<file path="config.mk">
export PLATFORM = asap7
export DESIGN_NAME = jtvigil_romarb_flat
export DESIGN_NICKNAME = d
export VERILOG_FILES = /design/src/rtl/jtvigil_romarb_if.sv /design/src/rtl/jtvigil_romarb.sv /design/src/flat_wrapper.sv
export SDC_FILE = /design/constraint.sdc
export NUM_CORES = 1
export LEC_CHECK = 0
export BUFFER_PORTS_ARGS = -buffer_cell BUFx3_ASAP7_75t_R
export CAP_MARGIN = 20
export CORE_MARGIN = 1
export CORE_UTILIZATION = 56
export CORNER = BC
export CTS_CLUSTER_SIZE = 40
export DETAILED_ROUTE_END_ITERATION = 12
export GPL_ROUTABILITY_DRIVEN = 0
export PLACE_DENSITY = 0.82
export SLEW_MARGIN = 10
export SYNTH_ARGS = -nofsm -noshare
export SYNTH_HDL_FRONTEND = slang
export SYNTH_SLANG_ARGS = --single-unit
</file>
<file path="constraint.sdc">
# times in ps, capacitances in fF
create_clock -name clk -period 350 [get_ports clk]
set_clock_uncertainty 10 [all_clocks]
set_input_delay 70 -clock clk [delete_from_list [all_inputs] [get_ports clk]]
set_output_delay 70 -clock clk [all_outputs]
set_load 1 [all_outputs]
</file>
<file path="src/rtl/jtvigil_romarb_if.sv">
// jtvigil_romarb_if
//   SDRAM read-port bundle shared by the ROM arbiter and the SDRAM controller.
//   req   : read request, level, held until ack
//   addr  : 22-bit byte address, stable while req is high
//   ack   : one-cycle pulse, request accepted
//   rdy   : one-cycle pulse, din carries the read byte
//   din   : 8-bit read data
//   modport master : arbiter side (drives req/addr)
//   modport slave  : SDRAM controller side (drives ack/rdy/din)
interface jtvigil_romarb_if;
  logic        req;
  logic [21:0] addr;
  logic        ack;
  logic        rdy;
  logic [7:0]  din;

  modport master (output req, addr, input ack, rdy, din);
  modport slave  (input req, addr, output ack, rdy, din);
endinterface

</file>
<file path="src/rtl/jtvigil_romarb.sv">
// jtvigil_romarb
//   Three-way ROM fetch arbiter: main CPU ROM, sound CPU ROM and PCM sample
//   ROM share one SDRAM read port. Each requester uses a level cs/ok
//   handshake; the arbiter adds a per-requester SDRAM base offset and
//   schedules fetches round-robin (main -> snd -> pcm). Each requester keeps
//   its last fetched byte until its address changes.
//
//   Ports
//     clk, rst                     : clock, synchronous active-high reset
//     main_cs/addr[18]/data/ok     : main CPU ROM requester
//     snd_cs/addr[15]/data/ok      : sound CPU ROM requester
//     pcm_cs/addr[16]/data/ok      : PCM sample ROM requester
//     sdram (jtvigil_romarb_if)    : SDRAM read port, master side
//
//   Build option
//     JTVIGIL_ROMARB_CACHE_EN : when defined, a requester's fetched byte stays
//       valid while its cs is low, so reasserting cs at the same address hits
//       without an SDRAM access. When undefined, valid is cleared on every
//       cycle cs is low and each new cs assertion fetches again.
//
//   state | meaning
//   ------+--------------------------------------------------------------
//   IDLE  | no fetch outstanding; grant the next pending requester
//   ISSUE | sdram.req high with the granted address, waiting for ack
//   WAIT  | request accepted, waiting for the rdy pulse with the data byte
module jtvigil_romarb #(
  parameter logic [21:0] MAIN_OFFSET = 22'h00000,
  parameter logic [21:0] SND_OFFSET  = 22'h30000,
  parameter logic [21:0] PCM_OFFSET  = 22'h38000
) (
  input  logic                     clk,
  input  logic                     rst,

  input  logic                     main_cs,
  input  logic [17:0]              main_addr,
  output logic [7:0]               main_data,
  output logic                     main_ok,

  input  logic                     snd_cs,
  input  logic [14:0]              snd_addr,
  output logic [7:0]               snd_data,
  output logic                     snd_ok,

  input  logic                     pcm_cs,
  input  logic [15:0]              pcm_addr,
  output logic [7:0]               pcm_data,
  output logic                     pcm_ok,

  jtvigil_romarb_if.master         sdram
);

  typedef enum logic [1:0] {ST_IDLE, ST_ISSUE, ST_WAIT} state_t;
  typedef enum logic [1:0] {SEL_MAIN, SEL_SND, SEL_PCM} sel_t;

  state_t      state, state_nx;
  sel_t        gnt_q;     // last granted; also the requester in service
  sel_t        gnt_sel;
  logic        gnt_en;
  logic        land;
  logic        req;

  logic [17:0] lat_main;
  logic [14:0] lat_snd;
  logic [15:0] lat_pcm;
  logic [7:0]  data_main, data_snd, data_pcm;

  // bit 0 = main, bit 1 = snd, bit 2 = pcm
  logic [2:0]  valid;
  logic [2:0]  cs_vec;
  logic [2:0]  hit;
  logic [2:0]  pend;
  logic [2:0]  set_v;
  logic [2:0]  clr_v;
  logic [2:0]  drop_v;

  logic [21:0] addr_q;
  logic [21:0] addr_nx;

  assign cs_vec = {pcm_cs, snd_cs, main_cs};

  assign hit[0] = valid[0] & (main_addr == lat_main);
  assign hit[1] = valid[1] & (snd_addr  == lat_snd);
  assign hit[2] = valid[2] & (pcm_addr  == lat_pcm);

  // Pending is only acted on in IDLE, where nobody is in service.
  assign pend = cs_vec & ~hit;

  assign main_ok   = hit[0] & main_cs;
  assign snd_ok    = hit[1] & snd_cs;
  assign pcm_ok    = hit[2] & pcm_cs;
  assign main_data = data_main;
  assign snd_data  = data_snd;
  assign pcm_data  = data_pcm;

  assign sdram.req  = req;
  assign sdram.addr = addr_q;

`ifdef JTVIGIL_ROMARB_CACHE_EN
  assign drop_v = 3'b000;
`else
  // Dropping cs forgets the byte, even one landing in that same cycle.
  assign drop_v = ~cs_vec;
`endif

  // Round-robin pick: search starts with the requester after the last grant.
  always_comb begin
    gnt_sel = SEL_MAIN;
    case (gnt_q)
      SEL_MAIN: begin
        if      (pend[1]) gnt_sel = SEL_SND;
        else if (pend[2]) gnt_sel = SEL_PCM;
        else              gnt_sel = SEL_MAIN;
      end
      SEL_SND: begin
        if      (pend[2]) gnt_sel = SEL_PCM;
        else if (pend[0]) gnt_sel = SEL_MAIN;
        else              gnt_sel = SEL_SND;
      end
      default: begin
        if      (pend[0]) gnt_sel = SEL_MAIN;
        else if (pend[1]) gnt_sel = SEL_SND;
        else              gnt_sel = SEL_PCM;
      end
    endcase
  end

  // Offset add, truncated to the 22-bit SDRAM byte space.
  always_comb begin
    addr_nx = PCM_OFFSET + {6'd0, pcm_addr};
    case (gnt_sel)
      SEL_MAIN: addr_nx = MAIN_OFFSET + {4'd0, main_addr};
      SEL_SND:  addr_nx = SND_OFFSET  + {7'd0, snd_addr};
      default:  addr_nx = PCM_OFFSET  + {6'd0, pcm_addr};
    endcase
  end

  // Next state and FSM outputs.
  always_comb begin
    state_nx = state;
    gnt_en   = 1'b0;
    req      = 1'b0;
    land     = 1'b0;
    case (state)
      ST_IDLE: begin
        if (|pend) begin
          gnt_en   = 1'b1;
          state_nx = ST_ISSUE;
        end
      end
      ST_ISSUE: begin
        req = 1'b1;
        if (sdram.ack) state_nx = ST_WAIT;
      end
      ST_WAIT: begin
        if (sdram.rdy) begin
          land     = 1'b1;
          state_nx = ST_IDLE;
        end
      end
      default: state_nx = ST_IDLE;
    endcase
  end

  // One-hot valid set (fetch lands) and clear (new grant) strobes.
  always_comb begin
    set_v = 3'b000;
    clr_v = 3'b000;
    if (land) begin
      case (gnt_q)
        SEL_MAIN: set_v = 3'b001;
        SEL_SND:  set_v = 3'b010;
        default:  set_v = 3'b100;
      endcase
    end
    if (gnt_en) begin
      case (gnt_sel)
        SEL_MAIN: clr_v = 3'b001;
        SEL_SND:  clr_v = 3'b010;
        default:  clr_v = 3'b100;
      endcase
    end
  end

  always_ff @(posedge clk) begin
    if (rst) state <= ST_IDLE;
    else     state <= state_nx;
  end

  always_ff @(posedge clk) begin
    if (rst) begin
      gnt_q     <= SEL_PCM;
      addr_q    <= 22'd0;
      valid     <= 3'b000;
      lat_main  <= 18'd0;
      lat_snd   <= 15'd0;
      lat_pcm   <= 16'd0;
      data_main <= 8'd0;
      data_snd  <= 8'd0;
      data_pcm  <= 8'd0;
    end else begin
      valid <= (valid | set_v) & ~(clr_v | drop_v);
      if (gnt_en) begin
        gnt_q  <= gnt_sel;
        addr_q <= addr_nx;
        case (gnt_sel)
          SEL_MAIN: lat_main <= main_addr;
          SEL_SND:  lat_snd  <= snd_addr;
          default:  lat_pcm  <= pcm_addr;
        endcase
      end
      if (land) begin
        case (gnt_q)
          SEL_MAIN: data_main <= sdram.din;
          SEL_SND:  data_snd  <= sdram.din;
          default:  data_pcm  <= sdram.din;
        endcase
      end
    end
  end

endmodule

</file>
<file path="src/flat_wrapper.sv">
// flat-port wrapper written by rule: the top's interface ports become plain ports
module jtvigil_romarb_flat 
#(
  parameter logic [21:0] MAIN_OFFSET = 22'h00000,
  parameter logic [21:0] SND_OFFSET  = 22'h30000,
  parameter logic [21:0] PCM_OFFSET  = 22'h38000
)
  (clk, rst, main_cs, main_addr, main_data, main_ok, snd_cs, snd_addr, snd_data, snd_ok, pcm_cs, pcm_addr, pcm_data, pcm_ok, sdram_req, sdram_addr, sdram_ack, sdram_rdy, sdram_din);
  jtvigil_romarb_if sdram_i ();
  input  logic clk;
  input  logic rst;
  input  logic main_cs;
  input  logic [17:0] main_addr;
  output logic [7:0] main_data;
  output logic main_ok;
  input  logic snd_cs;
  input  logic [14:0] snd_addr;
  output logic [7:0] snd_data;
  output logic snd_ok;
  input  logic pcm_cs;
  input  logic [15:0] pcm_addr;
  output logic [7:0] pcm_data;
  output logic pcm_ok;
  output wire logic [$bits(sdram_i.req)-1:0] sdram_req;
  output wire logic [$bits(sdram_i.addr)-1:0] sdram_addr;
  input wire logic [$bits(sdram_i.ack)-1:0] sdram_ack;
  input wire logic [$bits(sdram_i.rdy)-1:0] sdram_rdy;
  input wire logic [$bits(sdram_i.din)-1:0] sdram_din;
  assign sdram_req = sdram_i.req;
  assign sdram_addr = sdram_i.addr;
  assign sdram_i.ack = sdram_ack;
  assign sdram_i.rdy = sdram_rdy;
  assign sdram_i.din = sdram_din;
  jtvigil_romarb #(.MAIN_OFFSET(MAIN_OFFSET), .SND_OFFSET(SND_OFFSET), .PCM_OFFSET(PCM_OFFSET)) u_core (.clk(clk), .rst(rst), .main_cs(main_cs), .main_addr(main_addr), .main_data(main_data), .main_ok(main_ok), .snd_cs(snd_cs), .snd_addr(snd_addr), .snd_data(snd_data), .snd_ok(snd_ok), .pcm_cs(pcm_cs), .pcm_addr(pcm_addr), .pcm_data(pcm_data), .pcm_ok(pcm_ok), .sdram(sdram_i));
endmodule
</file>
# [Yosys cells after proc, flatten, opt, wreduce, memory -nomap -nowiden]
# Cells that the tools add are included.
[word_totals] reg_bits=102 input_bits=64 out_inout_bits=50 elab_cells=71
[classes] addsub=2 n_eq_ne=10 mux=21 bitwise_logic=15 n_reduce_logical=13
[op_table] operator="22-bit case mux with 2 select lines" count=1
[op_table] operator="18-bit by 15-bit adder with 19-bit output (first input constant)" count=1
[op_table] operator="18-bit by 16-bit adder with 19-bit output (first input constant)" count=1
[op_table] operator="18-bit == test" count=1
[op_table] operator="16-bit == test" count=1
[op_table] operator="2-bit two-way mux" count=8
[op_table] operator="15-bit == test" count=1
[op_table] operator="3-bit case mux with 2 select lines" count=2
[op_table] operator="2-bit AND reduction" count=6
[op_table] operator="3-bit inverter" count=3
[op_table] operator="1-bit bitwise AND" count=6
[op_table] operator="3-bit bitwise AND" count=2
[op_table] operator="2-bit by 1-bit == test with 1-bit output (second input constant)" count=3
[op_table] operator="2-bit zero test" count=3
[op_table] operator="1-bit two-way mux" count=6
[op_table] operator="3-bit two-way mux" count=2
[op_table] operator="3-bit bitwise OR" count=2
[op_table] operator="2-bit case mux with 3 select lines" count=1
[op_table] operator="2-bit inequality test (second input constant)" count=2
[op_table] operator="2-bit case mux with 2 select lines" count=1
[op_table] operator="2-bit OR reduction" count=2
[op_table] operator="3-bit AND reduction" count=1
[op_table] operator="3-bit OR reduction" count=1
[op_table] operator="2-bit == test (second input constant)" count=1
[op_table] operator="other kinds (2)" count=3

# [Longest topological paths before layout]
# Gate-level depths: netlist of run 1.
[depth] ltp_word=13 mapped_depth=10

# [Worst setup path after synthesis of run 1]
# OpenSTA, ideal clock, no wires.
[synth_timing] path_type="input port to flip-flop" startpoint="input pcm_addr[5]" endpoint="register u_core.lat_main[10]" t_arrival_ps=265.0 t_required_ps=324.8 path_slack_ps=59.8 stages=10 path_cell_list="XOR2x2 -> AND4x1 -> AND4x1 -> AOI21x1 -> OR3x2 -> AO21x1 -> BUFx6f -> BUFx6f -> NAND2x1 -> OA211x2"
[synth_via] elab_chain_cells=9 elab_cells_between_ends=13 classes_between="eq/ne: 1; mux: 6; bitwise: 3; reduce/logical: 3"
[synth_lines] element="from (decl)" line_no="flat_wrapper.sv:21" source="input logic [15:0] pcm_addr;"
[synth_lines] element="16-bit == test *" line_no="jtvigil_romarb.sv:83" source="assign hit[2] = valid[2] & (pcm_addr == lat_pcm);"
[synth_lines] element="1-bit bitwise AND *" line_no="jtvigil_romarb.sv:83"
[synth_lines] element="3-bit inverter *" line_no="jtvigil_romarb.sv:86" source="assign pend = cs_vec & ~hit;"
[synth_lines] element="3-bit bitwise AND *" line_no="jtvigil_romarb.sv:86"
[synth_lines] element="2-bit two-way mux" line_no="jtvigil_romarb.sv:111" source="else if (pend[2]) gnt_sel = SEL_PCM;"
[synth_lines] element="2-bit two-way mux" line_no="jtvigil_romarb.sv:110" source="if (pend[1]) gnt_sel = SEL_SND;"
[synth_lines] element="2-bit case mux with 2 select lines" line_no="jtvigil_romarb.sv:108" source="case (gnt_q)"
[synth_lines] element="2-bit zero test" line_no="jtvigil_romarb.sv:205" source="case (gnt_sel)"
[synth_lines] element="2-bit AND reduction (no source line) *"
[synth_lines] element="to (signal assigned)" line_no="jtvigil_romarb.sv:206" source="SEL_MAIN: lat_main <= main_addr;"
[synth_lines] element="to (decl)" line_no="jtvigil_romarb.sv:62" source="logic [17:0] lat_main;"
# Every way passes the cells marked *; elsewhere a longest branch is shown, timed or not.
# A chain may end at the register's enable or synchronous reset.

# [Worst setup path after layout of run 1]
[layout_timing] startpoint="register u_core.lat_snd[7]" endpoint="output snd_ok"
[layout_via] elab_chain_cells=3
[layout_lines] element="from (decl)" line_no="jtvigil_romarb.sv:63" source="logic [14:0] lat_snd;"
[layout_lines] element="from (signal assigned)" line_no="jtvigil_romarb.sv:207" source="SEL_SND: lat_snd <= snd_addr;"
[layout_lines] element="15-bit == test" line_no="jtvigil_romarb.sv:82" source="assign hit[1] = valid[1] & (snd_addr == lat_snd);"
[layout_lines] element="1-bit bitwise AND" line_no="jtvigil_romarb.sv:82"
[layout_lines] element="1-bit bitwise AND" line_no="jtvigil_romarb.sv:89" source="assign snd_ok = hit[1] & snd_cs;"
[layout_lines] element="to (decl)" line_no="flat_wrapper.sv:19" source="output logic snd_ok;"
# Every way passes these cells.

==> metrics, run 1 <==
row cnt=41; cell repeated most along the worst path=AND5x1; via count=5382; Critical Path, Cell by Cell=XOR2x2, AND4x1, AND5x1, AND5x1, BUFx3; grt total ovfl=0; sequential fraction of the synthesis area=40.2%; vias in the first global route=5002; Post-Route WL=1560 microns; Core Area=125 sq um; outcome=finished clean; die height=13.3 microns; DPL Wire Length=1160 microns; clock sink total=99; hold buffer count at CTS=0; DIE WIDTH=13.3 microns; area delta synth->final=16.0%; worst min path class=primary input to flip-flop; Max Fclk=3330 MHz; I/O pins=114; largest net degree at the start of global routing=93; Async S/R FF share, synth=0%; pre-CTS setup slack=32.3 ps; Top Metal Used=M5; Synth Instances=528; later-pin clock latency in the skew report=50 ps; final worst slack=49.6 ps; Final TNS setup=0 ps; Slew headroom=33.3%; Leakage=52.6 nW; die area=178 sq um; post-synth cell types=42; CTS tree=built; iteration-0 DRC count of the detailed router=100; Mapped Area=71.9 sq um; Synth top area share=40.2%; Synth Register Bits=99; final setup fails=0; drt pass-1 iters=4; Max-Cap Viols=0; # DRC=0; hold violation count in the final report=0; share of layout cells above drive strength 1=45.5%; yosys warns=1; Post-synth top cells=99 x DFFHQNx1, 89 x NAND2x1, 77 x OA211x2; clock-pin transition on the worst setup and hold timing paths=22 ps; DR WL M3=723 microns; Critical Path RT=270 ps; Hold Worst Slack=18.0 ps; CP peak stage delay=45 ps; post-CTS sizing=0; Total Power=0.00103 W; H-tree depth=3; RSZ-0062 raised after global routing=no; clock buffer depth=2; Least-Margin Pin Slew=213 ps; vias per inst=7.62; routed len/inst=2.21 microns; final net count=684; Post-Syn Area per Cell=0.136 sq um; CP arrival=220 ps; CP startpoint kind=flip-flop; Buffers on Ports=110; setup bufs post-CTS=0; number of buffers created by CTS=9; Antenna Cells=0; critical path type=flip-flop to output port; crit path capture type=output port; Pwr Density=12400 nW/um^2; dominant cell type by area after synthesis=DFFHQNx1; top cells by area in the synthesized netlist=DFFHQNx1 40%, OA211x2 12%, NAND2x1 11%; Root Driver=BUFx4; GRT Resource Usage Total=10.8%; DR WL M4=188 microns; ANT nets after route=0; fin. max-slew vios=0; Initial Util=57.5%; prevailing post-synth register cell=DFFHQNx1; VDD IR-drop max=8.88 mV; first-pass GRT wire length=2450 microns; leading cell type by number of instances after synthesis=DFFHQNx1; slowest cell on the critical path=DFFHQNx1; Max FO, Critical Path=2; Final Cycle Share=85.8%; M2 WL=572 microns; Final Critical Period=300 ps
-- per-stage QoR --
| stage | util [%] | area (sq um) | cells |
|---|---|---|---|
| 5_1_grt | 66.7 | 83.4 | 706 |
| 3_5_place_dp | 65.3 | 81.6 | 691 |
| 6_report | 66.7 | 83.4 | 706 |
| 4_1_cts | 66.7 | 83.4 | 706 |
| 3_3_place_gp | 65.3 | 81.6 | 691 |
| 2_1_floorplan | - | 72.0 | 530 |
-- sequential cells by signal, indices dropped and copies added (netlist names) --
signal / count
u_core.lat_main: 18
u_core.main_data: 8
u_core.lat_pcm: 16
u_core.state: 2
u_core.sdram.addr: 19
u_core.lat_snd: 15
u_core.snd_data: 8
u_core.gnt_q: 2
u_core.valid: 3
u_core.pcm_data: 8
-- per-layer routing --
metal / global-route usage [%] / vias to the layer above
M1: - / 2052
M2: 23.8 / 2869
M3: 20.5 / 391
M4: 5.06 / 70
M5: 3.94 / 0
M6: 0 / 0
M7: 0 / -
-- path summary, 6_finish.rpt --
kind                                  start                                 end  slack [ps]  cells after the start
min reg2reg      u_core.valid[0]$_SDFF_PP0_          u_core.valid[0]$_SDFF_PP0_          36                      2
max          u_core.lat_snd[7]$_SDFFE_PP0P_                              snd_ok          50                      5
min                                     rst  u_core.sdram.addr[17]$_SDFFE_PP0P_          18                      2
max reg2reg  u_core.lat_snd[4]$_SDFFE_PP0P_    u_core.lat_main[13]$_SDFFE_PP0P_          61                      9
-- logic make-up after synthesis --
| kind of cell | count (synthesis) | share of synthesized area, % |
|---|---|---|
| compound gates | 174 | 29.0 |
| flops | 99 | 40.2 |
| other cells | 1 | 0.0609 |
| buf+inv | 92 | 7.77 |
| simple gates | 139 | 17.8 |
| xor+xnor | 23 | 5.19 |
-- placed cells by master, fill, tap and decap left out, types with 2 or more instances in the layout --
master,synthesis,routed
AND2x2,7,7
BUFx4,0,9
DFFHQNx1,99,99
INVx3,0,3
AOI22x1,7,7
OA22x2,7,7
XOR2x2,11,11
AO32x1,15,15
AOI21x1,10,10
AND5x1,8,8
AND3x1,3,3
TIELOx1,1,3
OR2x2,9,9
AO21x1,6,6
XNOR2x2,9,9
OR4x1,3,3
AO22x1,17,17
BUFx3,4,112
BUFx6f,2,4
INVx1,55,55
OA21x2,23,23
AND4x1,6,6
NAND2x1,89,89
NOR2x1,3,3
OA211x2,77,77
BUFx4f,2,2
OAI22x1,3,3
OR3x1,5,5
OAI21x1,4,4
XNOR2x1,2,2
-- power breakdown --
part	internal [W]	total (W)	switching, W
clock	0.000118	0.000262	0.000145
combinational	0.000143	0.000259	0.000116
sequential	0.000480	0.000512	0.0000327
total	0.000741	0.00103	0.000293
-- area by class of cell --
| class | instances | area [sq um] |
|---|---|---|
| Fill cell | 638 | 41.6 |
| Multi-Input combinational cell | 336 | 37.4 |
| Sequential cell | 99 | 28.9 |
| Timing Repair Buffer | 116 | 10.4 |
| Inverter | 55 | 2.41 |
| Tap cell | 82 | 2.39 |
| Clock buffer | 12 | 1.59 |
| Clock inverter | 3 | 0.219 |
| Tie cell | 3 | 0.131 |
-- critical path: cells and delay by family, from the launching register on --
family | cells | cell delay (ps)
and+or+nand+nor | 3 | 81
DFF | 1 | 45
xor gates and xnor gates | 1 | 29
buffers and inverters | 1 | 14
No activity file was read; power rests on OpenSTA's default activity.
==> run 2, diff against run 1 <==
Settings changed: CORE_MARGIN 1 to 0.75, CTS_CLUSTER_SIZE 40 to default.
==> run 2 against run 1 <==
Hold slack lost 0.087 ps. Global-route usage grew 0.63 points. Die area shrank 7.4%. Critical endpoint unchanged. Largest power group unchanged.
==> metrics, run 2 (synthesis gave the netlist of run 1 again) <==
final setup fails=0 (unchanged); area post-placement=81.5 sq um (was 81.6 sq um); Top Metal Used=M5 (unchanged); share of layout cells above drive strength 1=45.5% (unchanged); Max FO, Critical Path=2 (unchanged); grt total ovfl=0 (unchanged); Final Cycle Share=85.4% (was 85.8%); DR WL M4=181 microns (was 188 microns); post-CTS sizing=0 (unchanged); Final Critical Period=299 ps (was 300 ps); final worst slack=51.2 ps (was 49.6 ps); Final TNS setup=0 ps (unchanged); M2 WL=557 microns (was 572 microns); Critical Path, Cell by Cell=XOR2x2, AND4x1, AND5x1, AND5x1, BUFx3 (unchanged); iteration-0 DRC count of the detailed router=142 (was 100); # DRC=0 (unchanged); area delta synth->final=16.0% (about the same); CP peak stage delay=44 ps (was 45 ps); Least-Margin Pin Slew=158 ps (was 213 ps); hold buffer count at CTS=0 (unchanged); Fill cells=634 (was 638); die area=165 sq um (was 178 sq um); clock buffer depth=2 (unchanged); later-pin clock latency in the skew report=51 ps (was 50 ps); CP startpoint kind=flip-flop (unchanged); DR WL M3=703 microns (was 723 microns); max reg flops=19 (unchanged); row cnt=41 (unchanged); RSZ-0062 raised after global routing=no (unchanged); crit path capture type=output port (unchanged); critical path type=flip-flop to output port (unchanged); clock sink total=99 (unchanged); outcome=finished clean (unchanged); largest net degree at the start of global routing=93 (unchanged); Core Area=125 sq um (unchanged); vias per inst=7.69 (was 7.62); pre-CTS setup slack=29.6 ps (was 32.3 ps); ANT nets after route=0 (unchanged); die height=12.8 microns (was 13.3 microns); setup bufs post-CTS=0 (unchanged); hold violation count in the final report=0 (unchanged); Max Fclk=3350 MHz (was 3330 MHz); Slew headroom=50.6% (was 33.3%); first-pass GRT wire length=2400 microns (was 2450 microns); DPL Wire Length=1100 microns (was 1160 microns); clock-pin transition on the worst setup and hold timing paths=20 ps (was 22 ps); H-tree depth=3 (unchanged); Antenna Cells=0 (unchanged); drt pass-1 iters=6 (was 4); DIE WIDTH=12.8 microns (was 13.3 microns); routed len/inst=2.14 microns (was 2.21 microns); Post-Route WL=1510 microns (was 1560 microns); Root Driver=BUFx4 (unchanged); CTS tree=built (unchanged); most frequent cells in the layout=113 x BUFx3, 99 x DFFHQNx1, 89 x NAND2x1 (was 112 x BUFx3, 99 x DFFHQNx1, 89 x NAND2x1); CP arrival=219 ps (was 220 ps); Pwr Density=12400 nW/um^2 (about the same); delay-heaviest family, CP=simple AND/OR/NAND/NOR gates (unchanged); Critical Path RT=270 ps (about the same); Buffers on Ports=110 (unchanged); cell repeated most along the worst path=AND5x1 (unchanged); vias in the first global route=4998 (was 5002); final net count=684 (unchanged); via count=5429 (was 5382); fin. max-slew vios=0 (unchanged); critical path buffer and inverter count=1 (unchanged); I/O pins=114 (unchanged); GRT Resource Usage Total=11.4% (was 10.8%); Initial Util=57.5% (unchanged); number of buffers created by CTS=9 (unchanged); VDD IR-drop max=10.6 mV (was 8.88 mV); Leakage=52.6 nW (about the same); slowest cell on the critical path=DFFHQNx1 (unchanged); Max-Cap Viols=0 (unchanged); worst min path class=primary input to flip-flop (unchanged); most common cell after layout, fill and taps aside=BUFx3 (unchanged); Finished Cell Area=83.4 sq um (about the same)
[run 2: cell types whose count changed in the layout (fill, tap and decap cells not counted)]
cell	previous run	this run
INVx3	3	0
BUFx2	0	2
BUFx3	112	113
BUFx4f	2	3
BUFx6f	4	3
[run 2: final timing paths]
check / start / endpoint / slack, ps / cells past startpoint
max reg2reg: u_core.lat_snd[4]$_SDFFE_PP0P_ / u_core.lat_main[11]$_SDFFE_PP0P_ / 63 / 9
min: rst / u_core.sdram.addr[17]$_SDFFE_PP0P_ / 18 / 2
max: u_core.lat_snd[14]$_SDFFE_PP0P_ / snd_ok / 51 / 5
min reg2reg: u_core.valid[0]$_SDFF_PP0_ / u_core.valid[0]$_SDFF_PP0_ / 36 / 2
[run 2: metal layers]
| metal | vias to the layer above | global-route usage, % |
|---|---|---|
| M7 | - | 0 |
| M5 | 0 | 3.52 |
| M2 | 2904 | 26.2 |
| M3 | 384 | 21.5 |
| M1 | 2051 | - |
| M6 | 0 | 0 |
| M4 | 90 | 4.88 |
[run 2: per-stage QoR]
stage	std cells	utilization [%]	hold slack, ps	total power (W)
finish	706	66.7	17.9	0.00103
global route	706	66.7	16.1	0.00106
CTS	706	66.7	17.6	0.00103
detailed placement	691	65.2	35.2	0.000784
global placement	691	65.2	34.9	0.000781
floorplan	530	-	33.7	0.000723
[run 2: final cells by class]
| class | count | area [sq um] | area share (%) |
|---|---|---|---|
| clock buffer | 15 | 1.85 | 2.22 |
| inverter | 55 | 2.41 | 2.89 |
| multi-input combinational | 336 | 37.4 | 44.8 |
| sequential | 99 | 28.9 | 34.6 |
| tap | 82 | 2.39 | 2.87 |
| tie | 3 | 0.131 | 0.157 |
| timing repair buffer | 116 | 10.3 | 12.4 |
[run 2: report_power, final]
group / switching (W) / internal, W / total [W]
Sequential: 0.0000327 / 0.000480 / 0.000513
Clock: 0.000137 / 0.000127 / 0.000264
Combinational: 0.000115 / 0.000142 / 0.000258
Total: 0.000285 / 0.000749 / 0.00103
==> run 3, diff against run 2 <==
Settings changed: BUFFER_PORTS_ARGS -buffer_cell BUFx3_ASAP7_75t_R to default, CORE_UTILIZATION 56 to 60, DONT_BUFFER_PORTS from default to 1, PLACE_DENSITY 0.82 to 0.78.
==> run 3 against run 2 <==
Flip-flop and latch count is the same. Total power up 2.8%. Critical endpoint is now main_ok. Sequential share of layout area increased by 4.1 points. Combinational power shrank 21%. Sequential power about the same. Critical path depth did not move. Largest cell class unchanged. Highest routed layer unchanged. Critical path type unchanged. Clock-buffer cell count down 1.
==> metrics, run 3 (synthesis gave the netlist of run 1 again) <==
Leakage=45.0 nW (was 52.6 nW); worst min path class=primary input to flip-flop (unchanged); Max-Cap Viols=0 (unchanged); DPL Wire Length=1090 microns (was 1100 microns); crit path capture type=output port (unchanged); Final TNS setup=0 ps (unchanged); CP arrival=210 ps (was 219 ps); Critical Path RT=270 ps (about the same); clock-pin transition on the worst setup and hold timing paths=22 ps (was 20 ps); number of buffers created by CTS=9 (unchanged); later-pin clock latency in the skew report=50 ps (was 51 ps); share of layout cells above drive strength 1=34.1% (was 45.5%); Root Driver=BUFx4 (unchanged); clock buffer depth=2 (unchanged); CP Launch Point=u_core.lat_main[1]$_SDFFE_PP0P_ (was u_core.lat_snd[14]$_SDFFE_PP0P_); Core Area=118 sq um (was 125 sq um); most frequent cells in the layout=99 x DFFHQNx1, 89 x NAND2x1, 77 x OA211x2 (was 113 x BUFx3, 99 x DFFHQNx1, 89 x NAND2x1); Least-Margin Pin Slew=176 ps (was 158 ps); largest net degree at the start of global routing=93 (unchanged); vias in the first global route=4493 (was 4998); routed len/inst=2.50 microns (was 2.14 microns); outcome=finished clean (unchanged); max reg flops=19 (unchanged); grt total ovfl=0 (unchanged); die area=155 sq um (was 165 sq um); Slew headroom=44.9% (was 50.6%); sequential power share=48.2% (was 49.6%); critical path type=flip-flop to output port (unchanged); Post-Route WL=1490 microns (was 1510 microns); final setup fails=0 (unchanged); Reg2Reg Depth=9 (unchanged); most common cell after layout, fill and taps aside=DFFHQNx1 (was BUFx3); Buffers on Ports=0 (was 110); drt pass-1 iters=4 (was 6); Clock Power Share=32.5% (was 25.6%); hold wc startpoint=pcm_cs (was rst); fin. max-slew vios=0 (unchanged); Initial Util=61.0% (was 57.5%); Gate power share=19.3% (was 24.9%); iteration-0 DRC count of the detailed router=145 (was 142); ANT nets after route=0 (unchanged); VDD IR-drop max=6.82 mV (was 10.6 mV); final net count=575 (was 684); GRT Resource Usage Total=11.9% (was 11.4%); DIE WIDTH=12.4 microns (was 12.8 microns); first-pass GRT wire length=2300 microns (was 2400 microns); Antenna Cells=0 (unchanged); CTS tree=built (unchanged); net switching power figure=0.000280 W (was 0.000285 W); Max Fclk=3440 MHz (was 3350 MHz); Max FO, Critical Path=3 (was 2); hold buffer count at CTS=2 (was 0); H-tree depth=3 (unchanged); # DRC=0 (unchanged); Final Critical Period=290 ps (was 299 ps); CP startpoint kind=flip-flop (unchanged); Pwr Density=14300 nW/um^2 (was 12400 nW/um^2); via count=4972 (was 5429); internal power=0.000783 W (was 0.000749 W); RSZ-0062 raised after global routing=no (unchanged); I/O pins=114 (unchanged); clock sink total=99 (unchanged); reg2reg start=u_core.lat_snd[4]$_SDFFE_PP0P_ (unchanged); hold violation count in the final report=0 (unchanged); hold path depth=1 (was 2); setup bufs post-CTS=0 (unchanged); Final Cycle Share=83.0% (was 85.4%); vias per inst=8.34 (was 7.69); die height=12.4 microns (was 12.8 microns); switching share of power=26.4% (was 27.6%); post-CTS sizing=0 (unchanged); area delta synth->final=3.67% (was 16.0%); row cnt=40 (was 41); Hold Worst Slack=5.26 ps (was 17.9 ps)
-- run 3: area by class of cell --
cell class	count	area, sq um
inverters	55	2.41
well taps	80	2.33
fillers	582	43.3
clock inverters	2	0.175
flip-flops and latches	99	28.9
multi-input cells	336	37.4
repair buffers	7	0.758
tie cells	3	0.131
clock buffers	14	2.46
-- run 3: final timing paths --
check,end,slack (ps)
setup / recovery,main_ok,60
hold / removal,u_core.valid[2]$_SDFF_PP0_,5
setup reg to reg,u_core.lat_main[8]$_SDFFE_PP0P_,66
hold reg to reg,u_core.valid[0]$_SDFF_PP0_,37
-- run 3: worst max-delay path: stages, from the launching register on --
cell and delay [ps]:
DFFHQNx1 46, XNOR2x2 27, OR5x1 32, OR3x1 28, NOR2x1 10, AND2x2 16
-- run 3: through the flow --
step / setup WS (ps) / utilization, % / area (sq um) / cells / total power (W)
2_1_floorplan: 59.8 / - / 72.0 / 530 / 0.000723
3_3_place_gp: 42.7 / 60.9 / 71.7 / 578 / 0.000728
3_5_place_dp: 41.0 / 60.9 / 71.7 / 578 / 0.000731
4_1_cts: 60.6 / 63.3 / 74.5 / 596 / 0.00106
5_1_grt: 54.4 / 63.3 / 74.5 / 596 / 0.00109
6_report: 59.7 / 63.3 / 74.5 / 596 / 0.00106
-- run 3: power groups by stage --
stage / combinational [W] / sequential [W] / clock [W]
finish: 0.000205 / 0.000512 / 0.000346
floorplan: 0.000198 / 0.000525 / 0
global placement: 0.000199 / 0.000529 / 0
detailed placement: 0.000201 / 0.000529 / 0
global route: 0.000213 / 0.000515 / 0.000358
CTS: 0.000203 / 0.000512 / 0.000347
-- run 3: routing by layer --
layer,track usage [%],vias up,routed length (microns)
M1,-,1835,-
M2,26.2,2637,516
M3,22.6,413,672
M4,4.97,87,201
M5,5.10,0,98
M6,0,0,0
M7,0,-,0
